### src/rtl/logic_unit_arbiter_if.sv
// Request/response bundle between NREQ requesters and the shared logic-unit arbiter.
// The arbiter uses the slave modport; the requester side uses the master modport.
interface logic_unit_arbiter_if #(
    parameter int W    = 8,
    parameter int NREQ = 4,
    parameter int IDW  = 2
);
    logic [NREQ-1:0]   req_valid;
    logic [NREQ-1:0]   req_ready;
    logic [3*NREQ-1:0] req_op;
    logic [W*NREQ-1:0] req_a;
    logic [W*NREQ-1:0] req_b;
    logic              rsp_valid;
    logic              rsp_ready;
    logic [IDW-1:0]    rsp_id;
    logic [W-1:0]      rsp_data;
    logic              rsp_err;
    logic              busy;

    modport slave (
        input  req_valid, req_op, req_a, req_b, rsp_ready,
        output req_ready, rsp_valid, rsp_id, rsp_data, rsp_err, busy
    );

    modport master (
        output req_valid, req_op, req_a, req_b, rsp_ready,
        input  req_ready, rsp_valid, rsp_id, rsp_data, rsp_err, busy
    );
endinterface

### src/rtl/logic_unit_arbiter.sv
// Round-robin arbiter sharing one W-bit bitwise logic unit among NREQ requesters.
// One transaction at a time: accept (IDLE) -> compute (EXEC) -> hold response (RESP).
module logic_unit_arbiter #(
    parameter int W    = 8,
    parameter int NREQ = 4,
    parameter int IDW  = 2
) (
    input  logic                 clk,
    input  logic                 rst,
    logic_unit_arbiter_if.slave  bus
);
    typedef enum logic [1:0] {S_IDLE, S_EXEC, S_RESP} state_t;

    state_t         state_q, state_d;
    logic [IDW-1:0] rr_ptr_q, rr_ptr_d;
    logic [IDW-1:0] gnt_id;
    logic           found;
    logic           accept;

    logic [2:0]     op_q;
    logic [W-1:0]   a_q, b_q;
    logic [IDW-1:0] id_q;
    logic           rsp_valid_q;
    logic [IDW-1:0] rsp_id_q;
    logic [W-1:0]   rsp_data_q;
    logic           rsp_err_q;

    logic [W-1:0]   result;
    logic           result_err;

    // First valid requester at or after rr_ptr, wrapping modulo NREQ.
    always_comb begin
        found  = 1'b0;
        gnt_id = '0;
        for (int k = 0; k < NREQ; k++) begin
            if (!found && bus.req_valid[(int'(rr_ptr_q) + k) % NREQ]) begin
                found  = 1'b1;
                gnt_id = IDW'((int'(rr_ptr_q) + k) % NREQ);
            end
        end
    end

    assign accept   = (state_q == S_IDLE) && found;
    assign rr_ptr_d = IDW'((int'(gnt_id) + 1) % NREQ);

    assign bus.req_ready = (accept && !rst) ? ({{(NREQ-1){1'b0}}, 1'b1} << gnt_id) : '0;

    always_comb begin
        state_d = state_q;
        case (state_q)
            S_IDLE:  if (found) state_d = S_EXEC;
            S_EXEC:  state_d = S_RESP;
            S_RESP:  if (bus.rsp_ready) state_d = S_IDLE;
            default: state_d = S_IDLE;
        endcase
    end

    always_comb begin
        result     = '0;
        result_err = 1'b0;
        case (op_q)
            3'd0:    result = a_q & b_q;
            3'd1:    result = a_q | b_q;
            3'd2:    result = ~a_q;
            3'd3:    result = ~(a_q & b_q);
            3'd4:    result = ~(a_q | b_q);
            3'd5:    result = a_q ^ b_q;
            3'd6:    result = ~(a_q ^ b_q);
            default: result_err = 1'b1;
        endcase
    end

    always_ff @(posedge clk or posedge rst) begin
        if (rst) begin
            state_q     <= S_IDLE;
            rr_ptr_q    <= '0;
            op_q        <= '0;
            a_q         <= '0;
            b_q         <= '0;
            id_q        <= '0;
            rsp_valid_q <= 1'b0;
            rsp_id_q    <= '0;
            rsp_data_q  <= '0;
            rsp_err_q   <= 1'b0;
        end else begin
            state_q <= state_d;
            if (accept) begin
                op_q     <= bus.req_op[3*gnt_id +: 3];
                a_q      <= bus.req_a[W*gnt_id +: W];
                b_q      <= bus.req_b[W*gnt_id +: W];
                id_q     <= gnt_id;
                rr_ptr_q <= rr_ptr_d;
            end
            if (state_q == S_EXEC) begin
                rsp_valid_q <= 1'b1;
                rsp_id_q    <= id_q;
                rsp_data_q  <= result;
                rsp_err_q   <= result_err;
            end
            // Only valid clears on handshake; id/data/err keep their last values.
            if (state_q == S_RESP && bus.rsp_ready) begin
                rsp_valid_q <= 1'b0;
            end
        end
    end

    assign bus.rsp_valid = rsp_valid_q;
    assign bus.rsp_id    = rsp_id_q;
    assign bus.rsp_data  = rsp_data_q;
    assign bus.rsp_err   = rsp_err_q;
    assign bus.busy      = (state_q != S_IDLE);
endmodule
### src/flat_wrapper.sv
// flat-port wrapper written by rule: the top's interface ports become plain ports
module logic_unit_arbiter_flat 
#(
    parameter int W    = 8,
    parameter int NREQ = 4,
    parameter int IDW  = 2
)
  (clk, rst, bus_req_valid, bus_req_op, bus_req_a, bus_req_b, bus_rsp_ready, bus_req_ready, bus_rsp_valid, bus_rsp_id, bus_rsp_data, bus_rsp_err, bus_busy);
  logic_unit_arbiter_if #(.W(W), .NREQ(NREQ), .IDW(IDW)) bus_i ();
  input  logic clk;
  input  logic rst;
  input wire logic [$bits(bus_i.req_valid)-1:0] bus_req_valid;
  input wire logic [$bits(bus_i.req_op)-1:0] bus_req_op;
  input wire logic [$bits(bus_i.req_a)-1:0] bus_req_a;
  input wire logic [$bits(bus_i.req_b)-1:0] bus_req_b;
  input wire logic [$bits(bus_i.rsp_ready)-1:0] bus_rsp_ready;
  output wire logic [$bits(bus_i.req_ready)-1:0] bus_req_ready;
  output wire logic [$bits(bus_i.rsp_valid)-1:0] bus_rsp_valid;
  output wire logic [$bits(bus_i.rsp_id)-1:0] bus_rsp_id;
  output wire logic [$bits(bus_i.rsp_data)-1:0] bus_rsp_data;
  output wire logic [$bits(bus_i.rsp_err)-1:0] bus_rsp_err;
  output wire logic [$bits(bus_i.busy)-1:0] bus_busy;
  assign bus_i.req_valid = bus_req_valid;
  assign bus_i.req_op = bus_req_op;
  assign bus_i.req_a = bus_req_a;
  assign bus_i.req_b = bus_req_b;
  assign bus_i.rsp_ready = bus_rsp_ready;
  assign bus_req_ready = bus_i.req_ready;
  assign bus_rsp_valid = bus_i.rsp_valid;
  assign bus_rsp_id = bus_i.rsp_id;
  assign bus_rsp_data = bus_i.rsp_data;
  assign bus_rsp_err = bus_i.rsp_err;
  assign bus_busy = bus_i.busy;
  logic_unit_arbiter #(.W(W), .NREQ(NREQ), .IDW(IDW)) u_core (.clk(clk), .rst(rst), .bus(bus_i));
endmodule
### config.mk
export PLATFORM = asap7
export DESIGN_NAME = logic_unit_arbiter_flat
export DESIGN_NICKNAME = d
export VERILOG_FILES = /design/src/rtl/logic_unit_arbiter_if.sv /design/src/rtl/logic_unit_arbiter.sv /design/src/flat_wrapper.sv
export SDC_FILE = /design/constraint.sdc
export NUM_CORES = 1
export LEC_CHECK = 0
export BUFFER_PORTS_ARGS = -buffer_cell BUFx2_ASAP7_75t_R
export CORE_AREA = 2 2 11.9 12.1
export CORNER = WC
export CTS_CLUSTER_DIAMETER = 20
export DETAILED_ROUTE_END_ITERATION = 7
export DIE_AREA = 0 0 13.9 14.1
export PLACE_DENSITY = 0.91
export SLEW_MARGIN = 10
export SYNTH_ARGS = -nofsm -noshare
export SYNTH_HDL_FRONTEND = slang
export SYNTH_SLANG_ARGS = --single-unit
### constraint.sdc
# times in ps, capacitances in fF
create_clock -name clk -period 565 [get_ports clk]
set_input_delay 113 -clock clk [delete_from_list [all_inputs] [get_ports clk]]
set_output_delay 113 -clock clk [all_outputs]
set_load 5 [all_outputs]
==> metrics, run 1 <==
run status finished clean; synth warn 1; TritonCTS clock tree done; CP Data Arrival Time approximately 440 ps; Non-Filler Instances 601; WL final 1.31 mm; pwr dens around 8600 nW/um^2; diodes inserted 0; Clk Latency, worst-skew pair 79 ps; layout cell share with drive strength beyond 1 45.4%; PortBufs 99; register area share after synthesis a little over a quarter; GR Util M4 3.71%; Final setup viols 0; Tmin final 558 ps; GRT overflow 0; Top Usage Layer GRT M2; M2 usage 16.6%; post-route antenna net violation count 0; placed insts 588; hold_buf cts 0; cell taking the most area after synthesis DFFASRHQNx1; root buffer cell BUFx2; Area growth syn-to-layout 17.9%; ys async rst share 100%; Mapped Avg Cell Area 0.128 um^2; gr usage total 7.95%; CTS Sinks 37; synthesized cell area 52.8 um^2; Tcrit/Tclk final between 90% and 100%; f_max 1790 MHz; Placeable Area 95.5 um^2; Rel. slew slack 28.5%; clk buf depth 2; post-DR wirelength/cell 2.17 um; max-slew violations 0; Worst EP required around 450 ps; post-synth top area share 26.6%; Synth Flop Type DFFASRHQNx1; Startpoint Class register; routability cong. 0.578; I/O Pins 100; Post-layout nets 611; DR vias 4588; Worst Tran Pin Value 229 ps; Reg clk slew, reported paths 54 ps; htree depth 2; WS Path Type reg -> out; largest net degree at the start of global routing 70; detailed-placement wirelength estimate about 1.1 mm; die area 196 um^2; Tot Pwr 535 uW; filler instances 519; first-pass GRT wire length 2.09 mm; Setup crit end kind output pin; setup ws final 7.48 ps; Initial DRC Count 282; row count 36; count leader, synth AND2x2; DRC errors left 0; CP Max Fanout 8; number of global-route vias before repair 4198; #FFs+latches synth 37; r2r setup slk a little over 80 ps; die width 13.9 um; worst reg2reg path depth 6; Post-synth top cells AND2x2, AND4x1, BUFx2, DFFASRHQNx1, OAI21x1; Distinct cells, synth 28; Worst Hold Class in -> async; vias per std cell 7.63; DR pass1 iterations 4; synth top area cells DFFASRHQNx1, AND2x2, AND4x1, AOI221x1, AO222x2; total CTS buffers 5; M3 GRT Util between 10% and 20%; dpl ws 33.1 ps; Worst R2R Start u_core.rr_ptr_q[1]$_DFFE_PP0P_; Syn Inst Count between 400 and 500; Initial Utilization 55.3%; Final Hold Fails 0; die height 14.1 um; worst clock skew approximately 8.4 ps; worst ir drop on vdd 3.15 mV; Leak 0.607 uW; FF-to-FF End u_core.b_q[4]$_DFFE_PP0P_; setup_tns 0 ps; max-cap violation count 0
## sequential cells by signal, summed over array words and instances, names as in the netlist
name / count
u_core.a_q: 8
u_core.rr_ptr_q: 2
u_core.id_q: 2
u_core.b_q: 8
u_core.bus.rsp_err: 1
u_core.op_q: 3
u_core.bus.rsp_id: 2
u_core.bus.rsp_data: 8
u_core.bus.rsp_valid: 1
u_core.state_q: 2
## what timing repair did
action,CTS,global route
gates resized for setup,1,1
endpoints found under the setup margin,3,3
pin swaps,0,0
setup buffers,2,3
## layout by cell type (no fill, tap or decap), drive strengths merged
cell | synthesis | routed
AO32 | 1 | 1
TIEHI | 1 | 37
XNOR2 | 1 | 1
OR2 | 1 | 1
XOR2 | 1 | 1
NOR2 | 27 | 27
OR4 | 21 | 21
AND4 | 40 | 40
BUF | 45 | 124
AOI21 | 10 | 10
DFFASRHQN | 37 | 37
OA21 | 18 | 18
AND2 | 52 | 52
OR3 | 3 | 3
AO221 | 7 | 7
AO21 | 17 | 17
OA211 | 16 | 16
INV | 26 | 28
AND3 | 6 | 6
AO222 | 19 | 19
OA22 | 1 | 1
AOI221 | 20 | 20
OAI21 | 28 | 28
NAND2 | 14 | 14
## worst max-delay path by stage
stage,start,endpoint,slack (ps),cells after the start
after floorplan,rst,bus_req_ready[0],17,2
after global placement,bus_req_valid[1],bus_req_ready[0],36,6
after detailed placement,bus_req_valid[1],bus_req_ready[1],33,6
after CTS,u_core.state_q[0]$_DFFE_PP0P_,bus_req_ready[1],2,4
after global routing,u_core.rr_ptr_q[1]$_DFFE_PP0P_,bus_req_ready[2],-0.2,5
final,u_core.rr_ptr_q[1]$_DFFE_PP0P_,bus_req_ready[2],7,5
## power by group
| group | switching (uW) | internal, uW | total (uW) |
|---|---|---|---|
| clock | 20.7 | 14.1 | 34.9 |
| sequential | 38.9 | 107 | 146 |
| combinational | 190 | 164 | 354 |
## cell families (layout without fill, tap and decap cells)
| kind of cell | count (synthesis) | in the layout | synth area share [%] |
|---|---|---|---|
| xor gates and xnor gates | 2 | 2 | 0.607 |
| buffers and inverters | 71 | 152 | 9.19 |
| AOI/OAI and AO/OA | 137 | 137 | 34.7 |
| DFF | 37 | 37 | 26.6 |
| and+or+nand+nor | 164 | 164 | 28.9 |
| other | 1 | 37 | 0.0828 |
## layer usage
| layer | share of wire, % | routed length [um] |
|---|---|---|
| M2 | 32 | 421 |
| M7 | 0 | 0 |
| M6 | 0 | 0 |
| M5 | 5.1 | 66 |
| M4 | 13 | 176 |
| M3 | 49 | 641 |
## per-stage QoR
stage / hold WS [ps] / cell area, um^2 / utilization, %
3_3_place_gp: 102 / 61.2 / 64.0
3_5_place_dp: 103 / 61.2 / 64.0
6_report: 31.5 / 62.3 / 65.2
5_1_grt: 26.0 / 62.3 / 65.2
4_1_cts: 31.3 / 62.0 / 64.9
2_1_floorplan: 99.8 / 54.4 / -
## critical path, cell delays in order, from the launching register on
cell and delay, ps:
DFFASRHQNx1 117, AND2x2 45, AO21x2 43, AO221x2 72, AND3x1 40, BUFx2 46
## cell type report
class	instances	area (um^2)	area share (%)
Clock buffer	6	0.569	0.913
Clock inverter	2	0.146	0.234
Inverter	26	1.17	1.87
Multi-Input combinational cell	303	33.9	54.4
Sequential cell	37	14.0	22.5
Tap cell	72	2.10	3.37
Tie cell	37	1.62	2.60
Timing Repair Buffer	118	8.75	14.0
Note: power is estimated with default switching activity, not from simulation.
==> run 2, diff against run 1 <==
Settings changed: CORE_AREA 2 2 11.9 12.1 to 2 2 13 13.2, DIE_AREA 0 0 13.9 14.1 to 0 0 15 15.2, PLACE_DENSITY 0.91 to 0.78.
==> run 2 against run 1 <==
  * Utilization is 11 points lower
  * Routed wire length increased by 3.2%
  * Cell count increased by 2.3%
  * Largest power group unchanged
==> metrics, run 2 (synthesis results as in run 1) <==
DR pass1 iterations 4; slowest cell on the critical path DFFASRHQNx1; Post-layout nets 617; Area growth syn-to-layout 19.8%; Initial DRC Count 191; htree depth 2; Placed Instance Area ~62 um^2; diodes inserted 0; run status finished clean; hold_buf cts 0; Worst EP required 452 ps; layout cell share with drive strength beyond 1 45.8%; Placeable Area 118 um^2; pwr dens 8590 nW/um^2; filler instances 650; Tmin final 549 ps; detailed-placement wirelength estimate 1.08 mm; total CTS buffers 5; fin util between 50% and 60%; register area 14.0 um^2; DRC errors left 0; Reg clk slew, reported paths 34 ps; Clk Latency, worst-skew pair roughly 80 ps; setup_tns 0 ps; Worst Tran Pin Value 177 ps; die width 15 um; worst clock skew about 5 ps; Rel. slew slack 44.5%; PortBufs 99; largest net degree at the start of global routing 39; Startpoint Class register; Setup crit end kind output pin; setup ws final 16.1 ps; max-cap violation count 0; post-DR wirelength/cell ~2.2 um; CTS Sinks 37; WL final roughly 1.3 mm; number of global-route vias before repair 4110; clk buf depth 2; Final Hold Fails 0; worst path cell trace INVx1 > AO21x2 > AO221x1 > AND4x1 > BUFx3; DR vias 4580; die height 15.2 um; gr usage total 6.74%; max incr delay on CP approximately 110 ps; max-slew violations 0; fin area 63.3 um^2; I/O Pins 100; multi-input logic area approximately 34 um^2; post-route antenna net violation count 0; Leak 0.623 uW; Tcrit/Tclk final between 90% and 100%; TritonCTS clock tree done; die area 228 um^2; cell family with most CP delay compound AO/OA/AOI/OAI gates; GRT overflow 0; f_max between 1500 and 2000 MHz; routability cong. 0.606; row count 40; WS Path Type reg -> out; Buf+Inv Stages, Crit Path 2; M3 WL 640 um; CP Data Arrival Time 436 ps; CP Max Fanout 6; most common cell after layout, fill and taps aside BUFx2; dpl ws 50.6 ps; Initial Utilization ~45%; Worst Hold Class in -> async; root buffer cell BUFx4; worst ir drop on vdd 4.16 mV; most frequent cells in the layout BUFx2, AND2x2, AND4x1, DFFASRHQNx1, TIEHIx1; first-pass GRT wire length slightly above 2 mm; Final setup viols 0; wire length on M2 455 um; DR WL M4 around 180 um; vias per std cell 7.45
[run 2: worst paths after layout]
| path | start | to | slack [ps] | cells past startpoint |
|---|---|---|---|---|
| hold / removal | rst | u_core.rr_ptr_q[1]$_DFFE_PP0P_ | 41 | 2 |
| setup reg to reg | u_core.rr_ptr_q[1]$_DFFE_PP0P_ | u_core.a_q[7]$_DFFE_PP0P_ | 91 | 6 |
| hold reg to reg | u_core.bus.rsp_err$_DFFE_PP0P_ | u_core.bus.rsp_err$_DFFE_PP0P_ | 102 | 2 |
| setup / recovery | u_core.rr_ptr_q[1]$_DFFE_PP0P_ | bus_req_ready[0] | 16 | 5 |
| min in group clk | bus_rsp_ready | u_core.state_q[1]$_DFFE_PP0P_ | 66 | 3 |
| max in group asynchronous | rst | u_core.op_q[0]$_DFFE_PP0P_ | 415 | 3 |
[run 2: through the flow]
| step | hold slack (ps) | power, uW | cells |
|---|---|---|---|
| 2_1_floorplan | 99.8 | 461 | 448 |
| 3_3_place_gp | 102 | 491 | 600 |
| 3_5_place_dp | 102 | 497 | 600 |
| 4_1_cts | 40.2 | 537 | 609 |
| 5_1_grt | 38.3 | 565 | 615 |
| 6_report | 40.5 | 544 | 615 |
[run 2: metal layers]
layer	part of all wire [%]	vias to the layer above	track usage, %
M7	0	-	0
M2	34	2405	14.2
M4	13	62	3.18
M5	5.1	0	2.04
M1	-	1768	-
M6	0	0	0
M3	48	345	13.5
[run 2: layout make-up]
type | count | share of cell area [%]
Tie cell | 37 | 2.56
Sequential cell | 37 | 22.2
Timing Repair Buffer | 124 | 14.9
Multi-Input combinational cell | 303 | 53.6
Inverter | 26 | 1.84
Clock buffer | 7 | 1.20
Tap cell | 80 | 3.69
Clock inverter | 1 | 0.115
[run 2: what timing repair did]
item	in CTS	in global routing
setup buffers	1	6
setup endpoints to repair	4	4
gates resized for setup	1	1
hold endpoints to repair	0	0
pin swaps	0	1
[run 2: worst reg2reg max path, delay by kind of cell (launching register included)]
| family | cells | stage delay [ps] |
|---|---|---|
| and+or+nand+nor | 2 | 105 |
| DFF | 1 | 107 |
| AOI/OAI and AO/OA | 2 | 89 |
| buffers and inverters | 2 | 146 |
[run 2: power breakdown]
part           switching, uW  total, uW  internal, uW
combinational            192        360           168
clock                   19.8       38.9          19.1
sequential              37.1        145           108
total                    248        544           295
==> run 3, diff against run 2 <==
Settings changed: CAP_MARGIN set to 20, RECOVER_POWER set to 25.
==> run 3 against run 2 <==
  * Register-to-register slack about the same
  * Clock power about the same
  * Via count unchanged
  * First-iteration DRC count did not move
  * Clock skew unchanged
  * Combinational power about the same
  * Cell area about the same
==> metrics, run 3 (synthesis results as in run 1) <==
Placeable Area approximately 120 um^2; Worst Tran Pin Value 177 ps; Tot Pwr 544 uW; Placed Instance Area between 60 and 70 um^2; CP Max Fanout 6; clk buf depth 2; post-DR wirelength/cell about 2.2 um; gr usage total 6.74%; Final Hold Fails 0; Initial DRC Count around 190; dpl ws 50.6 ps; pwr dens 8600 nW/um^2; vias per std cell 7.45; setup_tns 0 ps; Post-layout nets 617; Initial Utilization 44.8%; CTS Sinks 37; largest net degree at the start of global routing 39; Startpoint Class register; DR vias 4580; fin util 53.7%; Worst Hold Class in -> async; DRC errors left 0; setup ws final ~16 ps; PortBufs 99; M3 WL 640 um; GRT overflow 0; Worst EP required 452 ps; number of global-route vias before repair 4110; detailed-placement wirelength estimate 1.08 mm; f_max 1820 MHz; TritonCTS clock tree done; I/O Pins 100; first-pass GRT wire length approximately 2.1 mm; wire length on M2 455 um; most frequent cells in the layout BUFx2, AND2x2, AND4x1, DFFASRHQNx1, TIEHIx1; Tmin final 549 ps; diodes inserted 0; row count 40; routability cong. 0.606; most common cell after layout, fill and taps aside BUFx2; Setup crit end kind output pin; post-route antenna net violation count 0; CP Data Arrival Time about 440 ps; DR pass1 iterations 4; hold_buf cts 0; run status finished clean; WS Path Type reg -> out; Leak 0.622 uW; die width 15 um; die height around 15 um; worst ir drop on vdd 4.16 mV; root buffer cell BUFx4; max-slew violations 0; DR WL M4 181 um; WL final 1.35 mm; htree depth 2; Final setup viols 0; Reg clk slew, reported paths about 34 ps; Rel. slew slack 44.5%; max-cap violation count 0; total CTS buffers 5; fin area 63.3 um^2; Area growth syn-to-layout 19.8%; Tcrit/Tclk final 97.2%; Clk Latency, worst-skew pair 80 ps; die area 228 um^2; worst clock skew 4.99 ps; layout cell share with drive strength beyond 1 between 40% and 50%
[run 3: changes by cell type in the layout (fill, tap and decap cells not counted)]
cell and delta:
INVx1 +1, INVx2 -1
[run 3: where the power goes]
group,total (uW),internal (uW),switching [uW]
Sequential,145,108,37.1
Combinational,360,168,192
Clock,38.9,19.1,19.8
Total,544,295,248
[run 3: area by class of cell]
cell class / count / area (um^2)
Multi-Input combinational cell: 303 / 33.9
Clock inverter: 1 / 0.0729
Timing Repair Buffer: 124 / 9.40
Fill cell: 651 / 54.5
Tap cell: 80 / 2.33
Inverter: 26 / 1.15
Clock buffer: 7 / 0.758
Sequential cell: 37 / 14.0
Tie cell: 37 / 1.62
[run 3: stage by stage]
step                hold slack, ps  std cells
finish                        53.5        615
floorplan                     99.8        448
detailed placement             102        600
global placement               102        600
CTS                           40.2        609
global route                  52.3        615
[run 3: per-layer routing]
layer / global-route usage (%) / part of all wire [%]
M7: 0 / 0
M6: 0 / 0
M3: 13.5 / 48
M4: 3.18 / 13
M5: 2.04 / 5.1
M2: 14.2 / 34
[run 3: path summary, 6_finish.rpt]
check	start	to	slack, ps	cells past startpoint
worst max-delay path	u_core.rr_ptr_q[1]$_DFFE_PP0P_	bus_req_ready[0]	16	5
worst max register to register	u_core.rr_ptr_q[1]$_DFFE_PP0P_	u_core.a_q[7]$_DFFE_PP0P_	91	6
min in group clk	bus_rsp_ready	u_core.state_q[1]$_DFFE_PP0P_	66	3
worst min-delay path	rst	u_core.rr_ptr_q[1]$_DFFE_PP0P_	54	2
max in group asynchronous	rst	u_core.op_q[0]$_DFFE_PP0P_	379	3
worst min register to register	u_core.bus.rsp_err$_DFFE_PP0P_	u_core.bus.rsp_err$_DFFE_PP0P_	102	2
[run 3: critical path, cell delays in order, from the launching register on]
cell	delay, ps
DFFASRHQNx1	107
INVx1	34
AO21x2	50
AO221x1	65
AND4x1	57
BUFx3	41
[run 3: timing repair]
| item | 4_1_cts | 5_1_grt |
|---|---|---|
| gates cloned | 0 | 0 |
| setup buffers | 1 | 6 |
| pin swaps | 0 | 1 |
| resized for setup | 1 | 1 |
| endpoints found under the setup margin | 4 | 4 |
| hold endpoints to repair | 0 | 0 |
